===== config.mk =====
export PLATFORM = asap7
export DESIGN_NAME = fpu_arbiter
export DESIGN_NICKNAME = d
export VERILOG_FILES = /design/src/rtl/fpu_arbiter.sv
export SDC_FILE = /design/constraint.sdc
export NUM_CORES = 1
export LEC_CHECK = 0
export ABC_AREA = 1
export BUFFER_PORTS_ARGS = -buffer_cell BUFx2_ASAP7_75t_R
export CAP_MARGIN = 20
export CORE_ASPECT_RATIO = 1.1
export CORE_MARGIN = 1
export CORE_UTILIZATION = 45
export CORNER = BC
export DETAILED_ROUTE_END_ITERATION = 16
export GPL_TIMING_DRIVEN = 0
export PLACE_DENSITY = 0.72
export SLEW_MARGIN = 20
export SYNTH_ARGS = -nofsm -noshare
export SYNTH_HDL_FRONTEND = slang
export SYNTH_SLANG_ARGS = --single-unit

===== constraint.sdc =====
# times in ps, capacitances in fF
create_clock -name clock100KHz -period 390 [get_ports clock100KHz]
set_input_delay 58.5 -clock clock100KHz [delete_from_list [all_inputs] [get_ports clock100KHz]]
set_output_delay 58.5 -clock clock100KHz [all_outputs]
set_load 2 [all_outputs]

===== src/rtl/fpu_arbiter.sv =====
// Two-client arbiter/sequencer for the shared multi-cycle FPU adder.
// Define FPU_ARB_RR_EN for round-robin tie-breaking; otherwise client 0 wins ties.
module fpu_arbiter #(
    parameter int WAIT_CYCLES = 72
) (
    input  logic        clock100KHz,
    input  logic        reset,
    input  logic        req0,
    input  logic        req1,
    input  logic [31:0] op_a0,
    input  logic [31:0] op_b0,
    input  logic [31:0] op_a1,
    input  logic [31:0] op_b1,
    output logic        ack0,
    output logic        ack1,
    output logic        done0,
    output logic        done1,
    output logic [31:0] result,
    output logic [3:0]  status,
    output logic        busy,
    output logic [31:0] fpu_op_a,
    output logic [31:0] fpu_op_b,
    output logic        fpu_reset_n,
    input  logic [31:0] fpu_data,
    input  logic [3:0]  fpu_status
);

    localparam int CNT_W = $clog2(WAIT_CYCLES);

    typedef enum logic [1:0] {
        IDLE    = 2'd0,
        LAUNCH  = 2'd1,
        WAIT    = 2'd2,
        CAPTURE = 2'd3
    } state_t;

    state_t             state;
    state_t             state_nxt;
    logic [CNT_W-1:0]   cnt;
    logic               owner;
    logic               grant;
    logic               grant_sel;

    assign grant = req0 | req1;

`ifdef FPU_ARB_RR_EN
    logic ptr;

    // On a tie the pointer names the preferred client.
    always_comb begin
        grant_sel = !req0;
        if (req0 && req1)
            grant_sel = ptr;
    end

    always_ff @(posedge clock100KHz or posedge reset) begin
        if (reset)
            ptr <= 1'b0;
        else if (state == CAPTURE)
            ptr <= ~owner;
    end
`else
    always_comb begin
        grant_sel = !req0;
    end
`endif

    always_ff @(posedge clock100KHz or posedge reset) begin
        if (reset)
            state <= IDLE;
        else
            state <= state_nxt;
    end

    // NOTE: every signal written in always_comb gets a default first, so no latch is inferred.
    always_comb begin
        state_nxt = state;
        case (state)
            IDLE:    if (grant) state_nxt = LAUNCH;
            LAUNCH:  state_nxt = WAIT;
            WAIT:    if (cnt == '0) state_nxt = CAPTURE;
            CAPTURE: state_nxt = IDLE;
            default: state_nxt = IDLE;
        endcase
    end

    // NOTE: sequential state uses non-blocking assignments so every register samples pre-edge values.
    always_ff @(posedge clock100KHz or posedge reset) begin
        if (reset) begin
            ack0        <= 1'b0;
            ack1        <= 1'b0;
            done0       <= 1'b0;
            done1       <= 1'b0;
            result      <= '0;
            status      <= '0;
            busy        <= 1'b0;
            fpu_op_a    <= '0;
            fpu_op_b    <= '0;
            fpu_reset_n <= 1'b0;
            cnt         <= '0;
            owner       <= 1'b0;
        end else begin
            ack0  <= 1'b0;
            ack1  <= 1'b0;
            done0 <= 1'b0;
            done1 <= 1'b0;
            case (state)
                IDLE: begin
                    if (grant) begin
                        owner    <= grant_sel;
                        ack0     <= !grant_sel;
                        ack1     <= grant_sel;
                        busy     <= 1'b1;
                        fpu_op_a <= grant_sel ? op_a1 : op_a0;
                        fpu_op_b <= grant_sel ? op_b1 : op_b0;
                    end
                end
                LAUNCH: begin
                    fpu_reset_n <= 1'b1;
                    cnt         <= CNT_W'(WAIT_CYCLES - 1);
                end
                WAIT: begin
                    // The FPU free-runs; only a later pass is trusted, so the full budget elapses.
                    if (cnt != '0)
                        cnt <= cnt - CNT_W'(1);
                end
                CAPTURE: begin
                    result      <= fpu_data;
                    status      <= fpu_status;
                    done0       <= !owner;
                    done1       <= owner;
                    busy        <= 1'b0;
                    fpu_reset_n <= 1'b0;
                end
                default: ;
            endcase
        end
    end

endmodule


==> run metrics, run 1 <==
GP Congestion=0.562; final setup vio count=0; outcome=finished clean; vias in the first global route=approximately 6600; Hold Buf Count CTS=0; Largest stage delay, worst path=between 40 and 50 ps; CTS Sinks=approximately 120; R2R Setup Slk=approximately 200 ps; initial drt markers=145; pin count of the biggest net entering global routing=51; minimum clock period=~190 ps; Hold Crit Start=fpu_data[16]; All-Layer GR Usage=between 10% and 20%; sequential fraction of the synthesis area=~51%; global-route wire length before repair=about 3.2 mm; # rows=53; WL/cell=around 1.7 um; Setup Skew=~3.2 ps; Yosys reg bits=116; Netlist Area Pre-Place=around 86 um^2; Core Area=around 190 um^2; die area=about 250 um^2; Fmax=about 5200 MHz; fin. max-slew vios=0; min-delay worst type=in2reg; Pre-antenna DRT Iters=4; R2R depth=6; Final nets=approximately 1200; fraction of layout cells with a size suffix above 1=between 30% and 40%; Port Buf Inserts=273; Syn. warnings=1; critical-path cell list=INVx1 -> BUFx2; CTS max path bufs=2; Worst slew margin=73.7%; Fin Setup TNS=0 ps; Max Cap Viol=0; Crit Path Category=reg2out; Inserted Clock Buffers=17; crit end category=primary output; Req. time, crit path=around 330 ps; most frequent cells in the layout=BUFx2 (301), AO21x1 (169), INVx1 (116), DFFASRHQNx1 (116), TIEHIx1 (116); Post-route DRC=0; slowest CP cell=DFFASRHQNx1; DP Wirelength=1.63 mm; Util after Layout=between 60% and 70%; end of the worst hold path=result[16]; Final period util=49.2%; die height=between 15 and 20 um; Startpoint Class=flip-flop; Via Count=between 6000 and 7000; Post-CTS Setup Bufs=0; ant diodes=0; mean cell area of the mapped netlist=around 0.13 um^2; Detail Route Antenna Nets=0; Worst-Margin Slew=between 80 and 90 ps; unrepaired setup endpoints after global routing=no; Hold Path Depth=2; die width=15.2 um; H-tree Lvls=4; final wirelength=just over 2 mm; Layout Area Growth over Synthesis=39.7%; leak pwr=~57 nW; Final Hold Vio Count=0; Starting Density=between 40% and 50%; post-CTS sizing=0; IO Count=approximately 270; Synth cell types=16; Syn Inst Count=646; commonest non-fill, non-tap cell in the layout=BUFx2; FF-to-FF Start=state[0]; maximum VDD drop=approximately 5.3 mV; Critical Path Fanout Max=2; crit path DAT=133 ps; CTS tree=done; gr ovfl total=0; clk root buf=BUFx4; pwr/cell area=approximately 22000 mW/mm^2; Vias/cell=5.70; Reg clk slew, reported paths=around 11 ps; worst r2r dst=fpu_op_b[8]; Worst-Skew Late Latency=between 60 and 70 ps
flip-flops by register name (all words and copies together), names as in the netlist:
register,flops
done1,1
fpu_op_a,32
fpu_reset_n,1
state,2
owner,1
ack1,1
cnt,7
done0,1
busy,1
result,32
ack0,1
fpu_op_b,32
status,4
cells in the mapped netlist:
master,count,area (um^2)
AO21x1,169,14.8
INVx1,117,5.12
DFFASRHQNx1,116,44.0
NOR2x1,109,9.54
AND2x2,68,5.95
BUFx2,27,1.97
NAND2x1,9,0.787
AOI21x1,8,0.933
BUFx3,8,0.700
OAI21x1,7,0.816
BUFx6f,3,0.437
NAND3x1,1,0.160
NOR2x2,1,0.146
OA21x2,1,0.102
TIEHIx1,1,0.0437
XNOR2x2,1,0.160
cell families after synthesis:
group	Yosys count	share of synthesized area, %
XOR/XNOR	1	0.187
other	1	0.0511
flip-flops	116	51.4
AO/OA/AOI/OAI	185	19.4
buffers and inverters	155	9.60
AND/OR/NAND/NOR	188	19.4
where the power goes:
part	internal, mW	switching, mW
Sequential	0.737	0.161
Combinational	0.561	0.607
Clock	0.333	0.200
Total	1.63	0.969
per-layer routing:
metal	GRT usage [%]	vias up	routed length [um]
M1	-	2681	-
M2	20.8	3378	681
M3	19.4	449	925
M4	3.88	184	228
M5	5.84	0	186
M6	0	0	0
M7	0	-	0
cell type report:
class                      instances  area, um^2
inverter                         117        5.15
sequential                       116        44.0
fill                            1136        68.2
tie                              116        5.07
buffer                            38        3.11
clock buffer                      23        4.49
clock inverter                     9       0.787
multi-input combinational        374        33.4
tap                              106        3.09
timing repair buffer             275        20.5
worst max path at each step:
stage                            start            to  slack (ps)  depth (start not counted)
after floorplan                  reset          ack0         117                          1
after global placement           reset  fpu_op_b[14]          48                          2
after detailed placement          req0   fpu_op_a[3]         202                          6
after CTS                 fpu_op_a[27]  fpu_op_a[27]         196                          2
after global routing      fpu_op_a[28]  fpu_op_a[28]         191                          2
final                     fpu_op_a[28]  fpu_op_a[28]         198                          2
stage by stage:
stage / total power, mW / setup slack (ps) / hold slack [ps] / cell area (um^2) / std cells
2_1_floorplan: 1.73 / 117 / 37.0 / 90.6 / 761
3_3_place_gp: 2.07 / 47.7 / 38.5 / 114 / 1140
3_5_place_dp: 2.08 / 202 / 38.8 / 114 / 1142
4_1_cts: 2.62 / 196 / 7.96 / 120 / 1174
5_1_grt: 2.69 / 191 / 4.96 / 120 / 1174
6_report: 2.60 / 198 / 9.56 / 120 / 1174
critical path, delay by kind of cell, from the launching register on:
kind	cells	cell delay [ps]
buffers and inverters	2	25
flip-flops	1	46
No activity file was read; power rests on OpenSTA's default activity.
==> run 2: changes to the inputs <==
==> constraint.sdc (replaced) <==
# times in ps, capacitances in fF
create_clock -name clock100KHz -period 185 [get_ports clock100KHz]
set_input_delay 27.75 -clock clock100KHz [delete_from_list [all_inputs] [get_ports clock100KHz]]
set_output_delay 27.75 -clock clock100KHz [all_outputs]
set_load 2 [all_outputs]
==> run 2 against run 1 <==
Net effect: clock skew rose by 0.30 ps; cell area up 9.0%; total power rose by 110%; first-iteration DRC count rose by 9.0%; final cell count is 13% higher; worst setup slack lost 190 ps; count of clock-buffer cells in the layout stayed put; combinational power up 120%; hold slack worse by 8.0 ps; register-to-register slack worse by 190 ps; non-clock buffer count is 147 higher.
==> run metrics, run 2 (synthesis results as in run 1) <==
pwr/cell area=~43000 mW/mm^2; crit end category=flip-flop; H-tree Lvls=4; crit path DAT=approximately 220 ps; Sequential cell area=about 44 um^2; Fin Setup TNS=0 ps; Int Power=around 3.5 mW; Finished Cell Area=between 100 and 150 um^2; CTS max path bufs=2; worst setup margin=12.8 ps; most frequent cells in the layout=BUFx2 (447), AO21x1 (169), INVx1 (116), DFFASRHQNx1 (116), TIEHIx1 (116); # fillers=1043; hold slack=1.51 ps; Crit Path Category=reg2reg; Final period util=roughly 93%; Inserted Clock Buffers=17; vias in the first global route=between 7000 and 8000; Switching Share=37.2%; pin count of the biggest net entering global routing=45; fin. max-slew vios=0; maximum VDD drop=between 10 and 15 mV; Comb pwr share=between 40 and 50%; CP Buf/Inv Count=2; Psw=about 2.1 mW; DP Worst Slack=about 2.5 ps; final wirelength=2.22 mm; Detail Route Antenna Nets=0; Port Buf Inserts=273; post-CTS sizing=0; routed length on M3=roughly 1.1 mm; Worst-Skew Late Latency=slightly above 60 ps; Layout Area Growth over Synthesis=52.2%; fraction of layout cells with a size suffix above 1=46.4%; outcome=finished clean; CTS Sinks=116; Worst-Margin Slew=about 80 ps; Pre-antenna DRT Iters=4; ant diodes=0; biggest regs=fpu_op_a: 32 flops, fpu_op_b: 32 flops, result: 32 flops; CP top delay family=flip-flops; Startpoint Class=flip-flop; Max Cap Viol=0; # rows=53; leak pwr=63.2 nW; Clk pwr share=between 20% and 30%; Final Hold Vio Count=0; Setup Skew=between 3 and 4 ps; Final nets=~1400; commonest non-fill, non-tap cell in the layout=BUFx2; die width=approximately 15 um; slowest CP cell=DFFASRHQNx1; Req. time, crit path=~230 ps; min-delay worst type=in2reg; Vias/cell=~5.7; M2 Wirelength=731 um; Reg clk slew, reported paths=about 12 ps; CTS tree=done; initial drt markers=158; area occupied by multi-input gates=~33 um^2; M4 routed WL=approximately 260 um; IO Count=274; WL/cell=between 1.5 and 2 um; part of the power in registers=between 30% and 40%; DP Area=~110 um^2; All-Layer GR Usage=between 10% and 20%; Post-route DRC=0; global-route wire length before repair=approximately 3.5 mm; GP Congestion=~0.56; minimum clock period=between 150 and 200 ps; Critical Path Fanout Max=10; Worst slew margin=74.5%; Fmax=5810 MHz; final setup vio count=0; die area=between 200 and 250 um^2; Core Area=~190 um^2; clk root buf=BUFx4; Starting Density=a little under half; DP Wirelength=roughly 1.6 mm; die height=between 15 and 20 um; critical-path cell list=NAND2x1 -> AOI21x1 -> BUFx3 -> BUFx6f -> NOR2x1 -> AO21x1; unrepaired setup endpoints after global routing=no; gr ovfl total=0; Via Count=approximately 7500; Largest stage delay, worst path=between 40 and 50 ps
## run 2: cell count changes in the layout (fill, tap and decap cells not counted), sizes merged
cell,previous run,this run
BUF,336,483
## run 2: power groups by stage
stage               Clock (mW)  Sequential (mW)  Combinational (mW)
floorplan                    0             1.88                1.77
global placement             0             1.90                2.45
detailed placement           0             1.91                2.48
CTS                       1.13             1.89                2.56
global route              1.17             1.91                2.68
finish                    1.12             1.89                2.55
## run 2: timing repair
item / in CTS / in global routing
hold endpoints to repair: 131 / 7
setup buffers: 1 / 0
hold buffers: 138 / 8
setup endpoints to repair: 7 / 0
## run 2: worst min-delay path, cell delays in order
cell and delay [ps]:
BUFx2 10, AND2x2 12, AO21x1 12, AO21x1 13
## run 2: metal layers
| layer | global-route usage [%] | share of wire, % | vias to the layer above |
|---|---|---|---|
| M2 | 22.7 | 33 | 3816 |
| M6 | 0 | 0 | 0 |
| M3 | 22.3 | 48 | 535 |
| M4 | 4.41 | 12 | 169 |
| M1 | - | - | 2975 |
| M7 | 0 | 0 | - |
| M5 | 4.39 | 6.8 | 0 |
## run 2: final timing paths
check	cells after the start	start	slack (ps)	endpoint
hold / removal	4	op_b0[13]	2	fpu_op_b[13]
max in group asynchronous	5	reset	109	fpu_op_a[5]
setup reg to reg	6	state[0]	13	fpu_op_b[17]
setup / recovery	6	state[0]	13	fpu_op_b[17]
hold reg to reg	1	busy	39	busy
min in group asynchronous	4	reset	8	result[14]
## run 2: per-stage QoR
| step | util, % | total power, mW | cells |
|---|---|---|---|
| finish | 69.4 | 5.56 | 1321 |
| global route | 69.4 | 5.76 | 1321 |
| CTS | 69.1 | 5.58 | 1313 |
| detailed placement | 60.9 | 4.38 | 1142 |
| global placement | 60.5 | 4.36 | 1140 |
| floorplan | - | 3.64 | 761 |
## run 2: area by class of cell
| class | instances | share of cell area [%] |
|---|---|---|
| Buffer | 38 | 2.38 |
| Clock buffer | 23 | 3.45 |
| Clock inverter | 9 | 0.604 |
| Inverter | 117 | 3.95 |
| Multi-Input combinational cell | 374 | 25.6 |
| Sequential cell | 116 | 33.7 |
| Tap cell | 106 | 2.37 |
| Tie cell | 116 | 3.89 |
| Timing Repair Buffer | 422 | 24.0 |
